`config.mk`:
```
export PLATFORM = asap7
export DESIGN_NAME = mmio_mem_ctrl
export DESIGN_NICKNAME = d
export VERILOG_FILES = /design/src/rtl/mmio_mem_ctrl.sv
export SDC_FILE = /design/constraint.sdc
export NUM_CORES = 1
export LEC_CHECK = 0
export BUFFER_PORTS_ARGS = -buffer_cell BUFx2_ASAP7_75t_R
export CORE_MARGIN = 0.75
export CORE_UTILIZATION = 49
export CORNER = BC
export CTS_CLUSTER_SIZE = 28
export DETAILED_ROUTE_END_ITERATION = 7
export GPL_TIMING_DRIVEN = 0
export PLACE_DENSITY = 0.85
export SLEW_MARGIN = 20
export SYNTH_ARGS = -nofsm -noshare
export SYNTH_HDL_FRONTEND = slang
export SYNTH_SLANG_ARGS = --single-unit
```
`constraint.sdc`:
```
# times in ps, capacitances in fF
create_clock -name i_clk -period 240 [get_ports i_clk]
set_clock_uncertainty 5 [all_clocks]
set_input_delay 0 -clock i_clk [delete_from_list [all_inputs] [get_ports i_clk]]
set_output_delay 0 -clock i_clk [all_outputs]
set_load 3 [all_outputs]
```
`src/rtl/mmio_mem_ctrl.sv`:
```
// Memory and I/O access controller for the MIPS150 datapath.
// It decodes execute-stage loads and stores into DMEM/IMEM byte enables, per-channel UART
// strobes and performance-counter accesses. It returns the aligned, extended load result in
// the writeback stage.
module mmio_mem_ctrl #(
    parameter int unsigned NUM_UART    = 2,
    parameter int unsigned UART_STRIDE = 32,
    parameter int unsigned IO_BIT      = 31,
    parameter int unsigned IMEM_BIT    = 30,
    parameter int unsigned DMEM_BIT    = 28,
    parameter logic [31:0] CNT_OFFSET  = 32'h400,
    parameter int unsigned CNT_W       = 32
) (
    input  logic                  i_clk,
    input  logic                  i_rst,
    input  logic                  i_stall,
    input  logic                  i_is_load,
    input  logic                  i_is_store,
    input  logic [31:0]           i_addr,
    input  logic [1:0]            i_size,
    input  logic                  i_load_signed,
    input  logic [31:0]           i_store_data,
    input  logic                  i_instr_retire,
    input  logic [31:0]           i_dmem_rdata,
    input  logic [NUM_UART-1:0]   i_uart_tx_ready,
    input  logic [NUM_UART-1:0]   i_uart_rx_valid,
    input  logic [8*NUM_UART-1:0] i_uart_rx_data,
    output logic [3:0]            o_dmem_we,
    output logic [3:0]            o_imem_we,
    output logic [31:0]           o_mem_wdata,
    output logic [NUM_UART-1:0]   o_uart_tx_valid,
    output logic [7:0]            o_uart_tx_data,
    output logic [NUM_UART-1:0]   o_uart_rx_ready,
    output logic [31:0]           o_load_data,
    output logic                  o_misaligned
);

    typedef enum logic [1:0] {SrcNone, SrcDmem, SrcIo} src_e;

    logic              w_req;
    logic              w_acc;
    logic              w_io;
    logic              w_io_acc;
    logic              w_st_acc;
    logic [31:0]       w_off;
    logic [3:0]        w_we;
    logic [31:0]       w_wdata;
    logic [31:0]       w_io_rdata;
    logic              w_cnt_cyc_hit;
    logic              w_cnt_ins_hit;
    logic              w_cnt_clr;
    logic [31:0]       w_cycle_rd;
    logic [31:0]       w_instr_rd;
    logic [NUM_UART-1:0] w_stat_hit;
    logic [NUM_UART-1:0] w_rx_hit;
    logic [NUM_UART-1:0] w_tx_hit;
    logic [31:0]       w_chain [NUM_UART+1];
    logic [31:0]       w_src_val;
    logic [7:0]        w_byte;
    logic [15:0]       w_half;

    logic [CNT_W-1:0]  r_cycle;
    logic [CNT_W-1:0]  r_instr;
    src_e              r_src;
    logic [1:0]        r_lane;
    logic [1:0]        r_size;
    logic              r_signed;
    logic [31:0]       r_io_rdata;

    assign w_req    = i_is_load | i_is_store;
    // Reset gates the access so that no strobe leaks out while the block is held in reset.
    assign w_acc    = w_req & ~i_stall & ~o_misaligned & ~i_rst;
    assign w_io     = i_addr[IO_BIT];
    assign w_io_acc = w_acc & w_io;
    assign w_st_acc = w_acc & i_is_store;
    assign w_off    = 32'(i_addr[IO_BIT-1:0]);

    // Flag sub-word or word accesses that do not sit on their natural boundary.
    always_comb begin
        o_misaligned = 1'b0;
        if (w_req) begin
            case (i_size)
                2'b00:   o_misaligned = 1'b0;
                2'b01:   o_misaligned = i_addr[0];
                default: o_misaligned = |i_addr[1:0];
            endcase
        end
    end

    // Store lane selection: replicate the data so every enabled lane sees the right bytes.
    always_comb begin
        w_we    = 4'b0000;
        w_wdata = 32'h0;
        case (i_size)
            2'b00: begin
                w_we    = 4'b0001 << i_addr[1:0];
                w_wdata = {4{i_store_data[7:0]}};
            end
            2'b01: begin
                w_we    = 4'b0011 << i_addr[1:0];
                w_wdata = {2{i_store_data[15:0]}};
            end
            default: begin
                w_we    = 4'b1111;
                w_wdata = i_store_data;
            end
        endcase
    end

    assign o_mem_wdata    = w_st_acc ? w_wdata : 32'h0;
    assign o_dmem_we      = (w_st_acc & ~w_io & i_addr[DMEM_BIT]) ? w_we : 4'b0000;
    assign o_imem_we      = (w_st_acc & ~w_io & i_addr[IMEM_BIT]) ? w_we : 4'b0000;
    assign o_uart_tx_data = i_store_data[7:0];

    // Per-channel register decode; read values are OR-chained since at most one channel hits.
    assign w_chain[0] = 32'h0;
    for (genvar c = 0; c < NUM_UART; c++) begin : g_uart
        localparam logic [31:0] Base = 32'(c * UART_STRIDE);
        assign w_stat_hit[c]      = w_io_acc & i_is_load & (w_off == Base);
        assign w_rx_hit[c]        = w_io_acc & i_is_load & (w_off == Base + 32'd4);
        assign w_tx_hit[c]        = w_io_acc & i_is_store & (w_off == Base + 32'd8);
        assign o_uart_rx_ready[c] = w_rx_hit[c];
        assign o_uart_tx_valid[c] = w_tx_hit[c];
        assign w_chain[c+1] = w_chain[c]
            | (w_stat_hit[c] ? {30'h0, i_uart_rx_valid[c], i_uart_tx_ready[c]} : 32'h0)
            | (w_rx_hit[c] ? {24'h0, i_uart_rx_data[8*c +: 8]} : 32'h0);
    end

    assign w_cycle_rd    = 32'(r_cycle);
    assign w_instr_rd    = 32'(r_instr);
    assign w_cnt_cyc_hit = w_io_acc & i_is_load & (w_off == CNT_OFFSET);
    assign w_cnt_ins_hit = w_io_acc & i_is_load & (w_off == CNT_OFFSET + 32'd4);
    assign w_cnt_clr     = w_io_acc & i_is_store & (w_off == CNT_OFFSET + 32'd8);
    assign w_io_rdata    = w_chain[NUM_UART]
                         | (w_cnt_cyc_hit ? w_cycle_rd : 32'h0)
                         | (w_cnt_ins_hit ? w_instr_rd : 32'h0);

    // Performance counters: cycle count runs through stalls; a clear beats the increment.
    always_ff @(posedge i_clk) begin
        if (i_rst || w_cnt_clr) begin
            r_cycle <= '0;
            r_instr <= '0;
        end else begin
            r_cycle <= r_cycle + 1'b1;
            if (i_instr_retire) begin
                r_instr <= r_instr + 1'b1;
            end
        end
    end

    // Load context register into writeback; I/O values are captured with their strobes.
    always_ff @(posedge i_clk) begin
        if (i_rst) begin
            r_src      <= SrcNone;
            r_lane     <= 2'b00;
            r_size     <= 2'b00;
            r_signed   <= 1'b0;
            r_io_rdata <= 32'h0;
        end else if (!i_stall) begin
            r_lane     <= i_addr[1:0];
            r_size     <= i_size;
            r_signed   <= i_load_signed;
            r_io_rdata <= w_io_rdata;
            if (w_acc && i_is_load) begin
                r_src <= w_io ? SrcIo : SrcDmem;
            end else begin
                r_src <= SrcNone;
            end
        end
    end

    // Writeback lane extraction and sign/zero extension.
    always_comb begin
        case (r_src)
            SrcDmem: w_src_val = i_dmem_rdata;
            SrcIo:   w_src_val = r_io_rdata;
            default: w_src_val = 32'h0;
        endcase
        w_byte = w_src_val[{r_lane, 3'b000} +: 8];
        w_half = r_lane[1] ? w_src_val[31:16] : w_src_val[15:0];
        case (r_size)
            2'b00:   o_load_data = {{24{r_signed & w_byte[7]}}, w_byte};
            2'b01:   o_load_data = {{16{r_signed & w_half[15]}}, w_half};
            default: o_load_data = w_src_val;
        endcase
    end

endmodule

```
# Word-level counts from Yosys, hierarchy flattened
# Index checks and enable logic that the tools add are counted.
# word_totals
in_bits	125
regBits	103
out_inout_bits	85
# op_classes
reduce_logical	6
mux	18
n_shift	3
n_eq_ne	12
addsub	2
bitwise	31
# op_table
operator	n
32-bit one-hot mux with 2 select lines	3
32-bit two-way mux	3
31-bit by 11-bit equality test with 1-bit output (second input constant)	3
31-bit by 6-bit equality test with 1-bit output (second input constant)	3
32-bit by 1-bit adder with 32-bit output (second input constant)	2
32-bit zero test	1
32-bit OR	1
8-bit by 32-bit OR with 32-bit output	1
32-bit by 6-bit variable part select with 8-bit output	1
31-bit by 3-bit equality test with 1-bit output (second input constant)	1
31-bit by 4-bit equality test with 1-bit output (second input constant)	1
1-bit bitwise AND	21
16-bit two-way mux	1
8-bit two-way mux	2
2-bit two-way mux	4
4-bit two-way mux	2
2-bit by 8-bit OR with 8-bit output	1
8-bit by 2-bit OR with 8-bit output	1
8-bit OR	1
4-bit one-hot mux with 2 select lines	1
2-bit by 1-bit equality test with 1-bit output (second input constant)	3
2-bit zero test	2
1-bit NOT	4
1-bit by 2-bit left shift with 4-bit output (first input constant)	1
other kinds (8)	8

# Longest topological paths before layout
# Gate-level depths: netlist of run 1.
# depth
word_depth	15
ltp_mapped	8
ltp_nobuf	6

# Least setup slack after synthesis of run 1
# No wires, ideal clock.
# synth_timing
kind	flip-flop to flip-flop
start	register r_cycle[0]
end	register r_cycle[30]
arrival_time_ps	259.5
t_required_ps	220.1
stages_incl_launch_ff	8
synth_period_minus_slack_ps	279.4
path_slack_ps	-39.4
n_path_buf	1
setup_time_ps	14.9
cell_sequence	DFFHQNx1 OR4x2 OR5x2 OR4x1 BUFx6f OR4x1 XOR2x2 AND2x4
# synth_via
elab_chain_len	1
# synth_rtl
item	line_no	text
from (decl)	62	logic [CNT_W-1:0] r_cycle;
from (signal assigned)	144	r_cycle <= r_cycle + 1'b1;
32-bit by 1-bit adder with 32-bit output	144	
# Every way passes these cells.
# A chain may end at the register's enable or synchronous reset.

# Worst setup path after layout of run 1
# layout_timing
start	register r_cycle[1]
end	register r_cycle[26]
# The elaborated chain is that of the path after synthesis.

==> metrics.csv, run 1 <==
stage,metric,value,unit
clocking,clkTransAtPathRegs,24,ps
setup_path,crit_path_frequent_cell,OR4x2,
sta,finalSetupViolations,40,
global_route,grt_util_all_layers,12.1,%
floorplanning,initial_utilization,49.7,%
synth,synth-warning-count,1,
global_route,grt_pass1_vias,8336,
global_route,grt_max_degree,17,
sta,fmax,3.94,GHz
detailed_routing,wirelength,2.56,mm
setup_path,criticalPathCategory,reg2reg,
detailed_routing,vias,9043,
detailed_routing,wl_m4,301,um
synth,synth.top_cells.by_area,"DFFHQNx1, AND2x2, AO21x1, BUFx2, NAND2x1",
clocking,tritoncts,built,
detailed_routing,first_iter_violations,202,
synth,syn_nets,943,
clocking,numClockSinks,103,
sta,min_period,254,ps
setup_path,cp_slowest_cell,DFFHQNx2,
finish,syn_to_final_growth,29.0,%
detailed_routing,firstDrtPassIters,4,
clocking,h-tree-depth,3,
clocking,cts-root-buf,BUFx4,
detailed_routing,m3_length,1.24,mm
synth,syn_avg_cell_area,0.121,um^2
sta,period_share,106,%
clocking,cts_buffers,9,
detailed_routing,drc_errors,0,
sta,maxSlewHeadroom,81.9,%
sta,rsz0062_at_grt,yes,
floorplanning,die-area,247,um^2
floorplanning,die_h,15.7,um
place,gp_congestion,0.616,
clocking,cts_buffer_depth,2,
synth,synth_top_area_share,30.3,%
setup_path,worst_ep_arrival_time,291,ps
setup_path,cp_data_required_time,278,ps
detailed_routing,wire_per_inst,2.07,um
synth,postSynthCellCount,818,
sta,slew_viol_final,0,
detailed_routing,antenna_left,0,
sta,worstMarginPinSlew,57.8,ps
synth,syn_area,99.2,um^2
finish,nFillCells,1003,
pwr,peakVddDrop,3740,uV
detailed_routing,wl_m2,887,um
clocking,clk_latency,50,ps
finish,antenna_cells,0,
run_status,outcome,"finished, violations left",
detailed_routing,viasPerCell,7.32,
synth,ys_seq_elements,103,
job,max-cap-violations,0,
floorplanning,num_rows,52,
pwr,p_total,1340,uW
pwr,power.density,10500,nW/um^2
setup_path,crit_fanout,4,
floorplanning,io_pins,210,
place,detailedPlacementHpwl,1.95,mm
finish,final_nets,1252,
synth,seq_area_frac_synth,30.3,%
global_route,grt_pass1_wl,3.94,mm
pwr,p_leak,0.0882,uW
setup_path,critPathCaptureType,flip-flop,
floorplanning,fp.coreArea,199,um^2
setup_path,crit_chain,OR4x2 -> OR5x2 -> BUFx6f -> OR4x2 -> OR3x1 -> XOR2x2 -> AND2x2,
run_status,violations,setup timing,
sta,hold_violations,0,
finish,drive_gt1_share,54.5,%
sta,final.setup.worst_slack,-13.6,ps
setup_path,crit_path_max_incr_delay,45,ps
synth,synth_area_leader_cell,DFFHQNx1,
synth,synth_cell_types,35,
place,io_buffers,205,
setup_path,cp-start-kind,flip-flop,
finish,final_util,64.2,%
floorplanning,die_w,15.7,um
global_route,grt_overflow,0,
worst_hold_path,hold_path.class,in2reg,
[layer usage]
metal	part of all wire [%]	up-vias	track usage, %
M1	-	3533	-
M2	35	4661	27.5
M3	48	693	25.0
M4	12	156	2.24
M5	5.0	0	4.27
M6	0	0	0
M7	0	-	0
[synth_stat cells]
| master | n |
|---|---|
| XNOR2x2 | 2 |
| OA211x2 | 24 |
| AO21x1 | 62 |
| NAND2x1 | 51 |
| BUFx2 | 62 |
| AOI211x1 | 4 |
| AND3x2 | 1 |
| OR2x4 | 1 |
| AND5x1 | 1 |
| OA33x2 | 8 |
| DFFHQNx1 | 103 |
| OR3x4 | 3 |
| OAI21x1 | 32 |
| AO221x1 | 14 |
| OR4x2 | 2 |
| INVx1 | 72 |
| OA22x2 | 24 |
| AOI22x1 | 9 |
| AOI221x1 | 2 |
| NOR2x1 | 9 |
| AND2x2 | 75 |
| OR5x1 | 10 |
| OR3x1 | 38 |
| AND3x1 | 46 |
| AND4x1 | 1 |
| NOR3x1 | 1 |
| OR5x2 | 1 |
| OA21x2 | 31 |
| AND2x4 | 1 |
| BUFx6f | 1 |
| XOR2x2 | 20 |
| AOI21x1 | 25 |
| AO22x1 | 29 |
| OR4x1 | 26 |
| OR2x2 | 27 |
[through the flow]
step           hold WS, ps  cells  TNS [ps]  setup slack, ps  area, um^2
4_1_cts             0.0879   1230      -191            -14.3         127
5_1_grt               1.03   1236      -474            -16.3         128
6_report             0.744   1236      -269            -13.6         128
2_1_floorplan         8.78    818      -241            -35.6        99.3
3_5_place_dp          25.5   1127      -497            -46.6         117
3_3_place_gp          25.2   1127      -452            -45.9         117
[timing repair]
| item | in CTS | in global routing |
|---|---|---|
| endpoints found under the hold margin | 45 | 0 |
| resized for setup | 54 | 16 |
| pin swaps | 33 | 15 |
| setup endpoints to repair | 55 | 46 |
| setup buffers | 43 | 6 |
| hold buffers | 43 | 0 |
| gates cloned | 1 | 2 |
[kinds of logic after synthesis]
family / count (synthesis) / synth area share, %
xor gates and xnor gates: 22 / 3.56
buffers and inverters: 135 / 7.88
and+or+nand+nor: 294 / 27.1
DFF: 103 / 30.3
AOI/OAI and AO/OA: 264 / 31.2
[layout make-up]
class / count / area (um^2) / area share (%)
Buffer: 61 / 4.86 / 3.80
Clock inverter: 4 / 0.335 / 0.262
Multi-Input combinational cell: 580 / 61.6 / 48.2
Inverter: 72 / 3.18 / 2.48
Clock buffer: 12 / 1.27 / 0.992
Tap cell: 104 / 3.03 / 2.37
Timing Repair Buffer: 300 / 23.5 / 18.3
Sequential cell: 103 / 30.1 / 23.6
[path summary, 6_finish.rpt]
kind                          startpoint                           to  slack, ps  depth (start not counted)
min                    i_uart_rx_data[6]   r_io_rdata[6]$_SDFFE_PP0N_        0.7                          6
max                r_cycle[1]$_SDFF_PP0_       r_cycle[26]$_SDFF_PP0_        -14                          7
max reg2reg        r_cycle[1]$_SDFF_PP0_       r_cycle[26]$_SDFF_PP0_        -14                          7
min reg2reg  r_io_rdata[15]$_SDFFE_PP0N_  r_io_rdata[15]$_SDFFE_PP0N_         41                          2
[cell usage in the layout (no fill, tap or decap), drive strengths merged, types with 2 or more instances in the layout]
| cell type | n |
|---|---|
| OR2 | 28 |
| AOI211 | 4 |
| AOI21 | 25 |
| AOI22 | 9 |
| XOR2 | 20 |
| OR4 | 28 |
| AO22 | 29 |
| OR3 | 41 |
| XNOR2 | 2 |
| OA21 | 31 |
| AO21 | 62 |
| NOR2 | 9 |
| DFFHQN | 103 |
| AND2 | 76 |
| AOI221 | 2 |
| AND3 | 47 |
| NAND2 | 51 |
| OA33 | 8 |
| OA211 | 24 |
| OR5 | 11 |
| BUF | 373 |
| INV | 76 |
| OA22 | 24 |
| OAI21 | 32 |
| AO221 | 14 |
[worst max-delay path, delay by kind of cell (launching register included)]
family,cells,cell delay [ps]
xor+xnor,1,26
buf+inv,1,16
flops,1,45
simple gates,5,153
[where the power goes]
part | total [uW] | switching [uW] | internal [uW]
registers | 668 | 9.75 | 658
clock network | 356 | 224 | 131
logic | 315 | 153 | 162
total | 1340 | 387 | 951
[registers in the layout, summed over array words and instances, names as in the netlist]
| signal | cells |
|---|---|
| r_instr | 32 |
| r_cycle | 32 |
| r_signed | 1 |
| r_io_rdata | 32 |
| r_lane | 2 |
| r_src | 2 |
| r_size | 2 |
No activity file was read; power rests on OpenSTA's default activity.
==> run 2, diff against run 1 <==
HOLD_SLACK_MARGIN = 6.0   (was unset)
==> run 2 against run 1 <==
The run still ends with setup timing unresolved. Largest power group unchanged. Combinational power increased by 2%. Worst hold slack better by 7.9 ps. Critical path type unchanged. Cell area rose by 1.3%.
==> metrics.csv, run 2 (synthesis results as in run 1) <==
stage,metric,value,unit
run_status,outcome,"finished, violations left",
run_status,violations,setup timing,
setup_path,criticalPathCategory,reg2reg,
setup_path,cp-start-kind,flip-flop,
finish,antenna_cells,0,
pwr,peakVddDrop,3900,uV
sta,slew_viol_final,0,
sta,maxSlewHeadroom,83.0,%
clocking,cts_buffer_depth,2,
detailed_routing,vias,9242,
detailed_routing,wire_per_inst,2.08,um
setup_path,cp_data_required_time,278,ps
detailed_routing,m3_length,1.29,mm
finish,final_cell_mix,"BUFx2, DFFHQNx1, AND2x2",
finish,syn_to_final_growth,30.7,%
global_route,grt_max_degree,17,
clocking,cts_buffers,9,
floorplanning,die_h,15.7,um
setup_path,crit_fanout,4,
sta,period_share,106,%
detailed_routing,drc_errors,0,
finish,biggestRegsByFlops,"r_cycle: 32 flops, r_instr: 32 flops, r_io_rdata: 32 flops",
global_route,grt_overflow,0,
sta,hold_violations,0,
worst_hold_path,hold_path.class,in2reg,
clocking,h-tree-depth,3,
detailed_routing,first_iter_violations,232,
floorplanning,die-area,247,um^2
setup_path,critPathCaptureType,flip-flop,
place,pre_cts_slack,-46.6,ps
sta,min_period,254,ps
floorplanning,io_pins,210,
detailed_routing,wirelength,2.62,mm
floorplanning,initial_utilization,49.7,%
clocking,numClockSinks,103,
pwr,p_total,1350,uW
clocking,clk_latency,50,ps
global_route,grt_pass1_vias,8464,
sta,fmax,3.94,GHz
clocking,clkTransAtPathRegs,23,ps
pwr,power.density,10400,nW/um^2
detailed_routing,top_layer_used,M5,
clocking,cts-root-buf,BUFx4,
pwr,p_leak,0.0897,uW
sta,worstMarginPinSlew,54.4,ps
sta,final.setup.worst_slack,-13.5,ps
place,gp_congestion,0.616,
finish,final_common_cell,BUFx2,
global_route,grt_pass1_wl,4.01,mm
finish,final_nets,1275,
floorplanning,num_rows,52,
job,max-cap-violations,0,
global_route,grt_util_all_layers,12.4,%
clocking,tritoncts,built,
detailed_routing,wl_m4,308,um
floorplanning,fp.coreArea,199,um^2
detailed_routing,firstDrtPassIters,5,
floorplanning,die_w,15.7,um
detailed_routing,wl_m2,888,um
sta,finalSetupViolations,40,
setup_path,worst_ep_arrival_time,291,ps
finish,drive_gt1_share,55.4,%
sta,rsz0062_at_grt,yes,
place,detailedPlacementHpwl,1.95,mm
place,io_buffers,205,
detailed_routing,antenna_left,0,
detailed_routing,viasPerCell,7.34,
run 2: changes by cell type in the layout (fill, tap and decap cells not counted):
cell	previous run	this run
BUFx2	279	300
BUFx3	67	69
run 2: final cells by class:
cell class | count | area (um^2)
clock inverters | 4 | 0.335
well taps | 104 | 3.03
fillers | 983 | 69.8
flip-flops and latches | 103 | 30.1
repair buffers | 323 | 25.2
clock buffers | 12 | 1.27
inverters | 72 | 3.18
multi-input cells | 580 | 61.6
plain buffers | 61 | 4.86
run 2: critical path: stages (launching register included):
cell,delay (ps)
DFFHQNx2,45
OR4x2,34
OR5x2,42
BUFx6f,16
OR4x2,35
OR3x1,28
XOR2x2,26
AND2x2,14
run 2: routing by layer:
metal,vias to the layer above,GRT usage (%)
M4,155,2.32
M5,0,4.50
M3,665,25.6
M7,-,0
M2,4843,27.5
M6,0,0
M1,3579,-
run 2: path summary, 6_finish.rpt:
kind / start / endpoint / slack (ps) / depth (start not counted)
max: r_cycle[1]$_SDFF_PP0_ / r_cycle[26]$_SDFF_PP0_ / -14 / 7
min reg2reg: r_io_rdata[12]$_SDFFE_PP0N_ / r_io_rdata[12]$_SDFFE_PP0N_ / 41 / 2
min: i_uart_tx_ready[1] / r_io_rdata[0]$_SDFFE_PP0N_ / 9 / 7
max reg2reg: r_cycle[1]$_SDFF_PP0_ / r_cycle[26]$_SDFF_PP0_ / -14 / 7
run 2: report_power, final:
part           internal [uW]  total (uW)  switching [uW]
sequential               658         668            9.81
clock                    131         356             225
combinational            167         322             155
run 2: through the flow:
step                TNS [ps]  utilization (%)  instances  cell area, um^2  hold slack [ps]
floorplan               -241                -        818             99.3             8.78
global placement        -452             58.8       1127              117             25.2
detailed placement      -497             58.8       1127              117             25.5
CTS                     -191             64.4       1251              128             7.29
global route            -492             65.0       1259              130             8.96
finish                  -281             65.0       1259              130             8.63
run 2: timing repair:
action	4_1_cts	5_1_grt
endpoints found under the hold margin	47	0
setup buffers	43	8
hold buffers	64	0
gates cloned	1	2
gates resized for setup	54	16
pin swaps	33	15
endpoints found under the setup margin	55	48
==> run 3, diff against run 2 <==
CORE_UTILIZATION = 50   (was 49)
CTS_BUF_LIST = BUFx4_ASAP7_75t_R   (was unset)
PLACE_DENSITY = 0.86   (was 0.85)
==> run 3 against run 2 <==
The run still ends with setup timing unresolved. Final cell count grew 1.0%. Clock-buffer cell count is 3 lower. Register-to-register slack got worse by 4 ps. Die area fell by 1.8%. First-iteration DRC count is 3.4% higher. Via count up 1.3%. Setup slack worse by 3.7 ps. Critical path type unchanged. Largest power group unchanged. Highest routed layer is now M6.
==> metrics.csv, run 3 (synthesis results as in run 1) <==
stage,metric,value,unit
run_status,outcome,"finished, violations left",
run_status,violations,setup timing,
floorplanning,die-area,243,um^2
detailed_routing,vias,9360,
detailed_routing,drc_errors,0,
clocking,cts-root-buf,BUFx4,
pwr,peakVddDrop,3830,uV
place,placed_cell_area,117,um^2
floorplanning,io_pins,210,
detailed_routing,wire_per_inst,2.08,um
finish,final_util,67.9,%
clocking,cts_buffer_depth,2,
sta,min_period,257,ps
detailed_routing,first_iter_violations,240,
clocking,tritoncts,built,
finish,final_cell_mix,"BUFx2, DFFHQNx1, BUFx3",
job,max-cap-violations,0,
place,detailedPlacementHpwl,1.96,mm
sta,maxSlewHeadroom,82.3,%
global_route,grt_max_degree,19,
clocking,numClockSinks,103,
setup_path,crit_path_frequent_cell,OR4x2,
setup_path,criticalPathCategory,reg2reg,
setup_path,critPathCaptureType,flip-flop,
finish,syn_to_final_growth,32.4,%
finish,biggestRegsByFlops,"r_cycle: 32 flops, r_instr: 32 flops, r_io_rdata: 32 flops",
worst_hold_path,hold_path.class,in2reg,
setup_path,crit_chain,OR4x2 -> OR5x2 -> BUFx6f -> OR4x2 -> OR3x1 -> XOR2x2 -> AND2x2,
place,io_buffers,205,
clocking,clk_latency,51,ps
setup_path,crit_fanout,3,
setup_path,reg2reg_depth,7,
detailed_routing,viasPerCell,7.36,
sta,period_share,107,%
finish,drive_gt1_share,56.3,%
detailed_routing,firstDrtPassIters,4,
global_route,grt_util_all_layers,12.6,%
sta,slew_viol_final,0,
floorplanning,num_rows,51,
finish,nFillCells,933,
detailed_routing,wirelength,2.65,mm
floorplanning,fp.coreArea,193,um^2
clocking,cts_buffers,9,
worst_hold_path,whs_path_depth,7,
detailed_routing,antenna_left,0,
setup_path,r2r-start,r_cycle[1]$_SDFF_PP0_,
pwr,p_leak,0.0923,uW
sta,rsz0062_at_grt,yes,
worst_hold_path,hp-start,i_uart_tx_ready[1],
finish,final_common_cell,BUFx2,
setup_path,worst_ep_arrival_time,296,ps
sta,worstMarginPinSlew,56.8,ps
clocking,clkTransAtPathRegs,24,ps
sta,whs,8.23,ps
global_route,grt_pass1_vias,8577,
floorplanning,initial_utilization,51.3,%
sta,hold_violations,0,
setup_path,crit_start,r_cycle[1]$_SDFF_PP0_,
sta,finalSetupViolations,47,
global_route,grt_pass1_wl,4.08,mm
place,gp_congestion,0.598,
finish,final_nets,1290,
setup_path,crit_path_max_incr_delay,46,ps
clocking,h-tree-depth,3,
global_route,grt_overflow,0,
pwr,power.density,10300,nW/um^2
sta,fmax,3.89,GHz
sta,final.setup.tns,-455,ps
floorplanning,die_w,15.6,um
finish,finish.instance_area,131,um^2
setup_path,cp-start-kind,flip-flop,
finish,antenna_cells,0,
setup_path,cp_data_required_time,279,ps
setup_path,cp_slowest_cell,DFFHQNx2,
sta,final.setup.worst_slack,-17.3,ps
floorplanning,die_h,15.6,um
[run 3: cell count changes in the layout (fill, tap and decap cells not counted), moves of 2 or more]
cell    previous run  this run
INVx4              0         3
INVx3              3         0
BUFx2            300       295
BUFx3             69        88
AO22x2             7        10
AO22x1            22        19
BUFx6f            13        15
BUFx4f             5         1
[run 3: per-stage QoR]
step | std cells | setup WS, ps | power (uW)
6_report | 1272 | -17.3 | 1350
5_1_grt | 1272 | -20.9 | 1380
4_1_cts | 1248 | -17.0 | 1340
3_5_place_dp | 1125 | -47.3 | 976
3_3_place_gp | 1125 | -46.2 | 974
2_1_floorplan | 818 | -35.6 | 884
[run 3: layout make-up]
cell class	instances	area, um^2	area share [%]
sequential	103	30.2	23.0
clock buffer	9	0.919	0.699
buffer	61	4.86	3.70
timing repair buffer	338	26.7	20.3
multi-input combinational	580	61.7	47.0
inverter	72	3.18	2.42
tap	102	2.97	2.26
clock inverter	7	0.904	0.688
[run 3: worst max-delay path: cells and delay by family (launching register included)]
| family | cells | cell delay (ps) |
|---|---|---|
| xor gates and xnor gates | 1 | 26 |
| buffers and inverters | 1 | 16 |
| DFF | 1 | 46 |
| and+or+nand+nor | 5 | 155 |
[run 3: path summary, 6_finish.rpt]
| path | to | slack (ps) |
|---|---|---|
| min reg2reg | r_io_rdata[5]$_SDFFE_PP0N_ | 39 |
| max | r_cycle[26]$_SDFF_PP0_ | -17 |
| min | r_io_rdata[0]$_SDFFE_PP0N_ | 8 |
| max reg2reg | r_cycle[26]$_SDFF_PP0_ | -17 |
[run 3: repair_timing]
action | CTS | global route
pin swaps | 31 | 25
resized for setup | 58 | 29
hold buffers | 65 | 0
cloned | 1 | 3
hold endpoints to repair | 49 | 0
endpoints found under the setup margin | 55 | 51
setup buffers | 41 | 23
[run 3: where the power goes]
group	leakage [uW]	switching, uW	internal [uW]	total (uW)
clock network	0.00122	248	114	362
registers	0.0172	10.1	659	669
logic	0.0738	155	168	324
[run 3: per-layer routing]
metal | track usage (%) | wire length (um)
M4 | 2.39 | 325
M2 | 28.2 | 865
M6 | 0 | 1
M5 | 4.61 | 143
M7 | 0 | 0
M3 | 26.2 | 1310
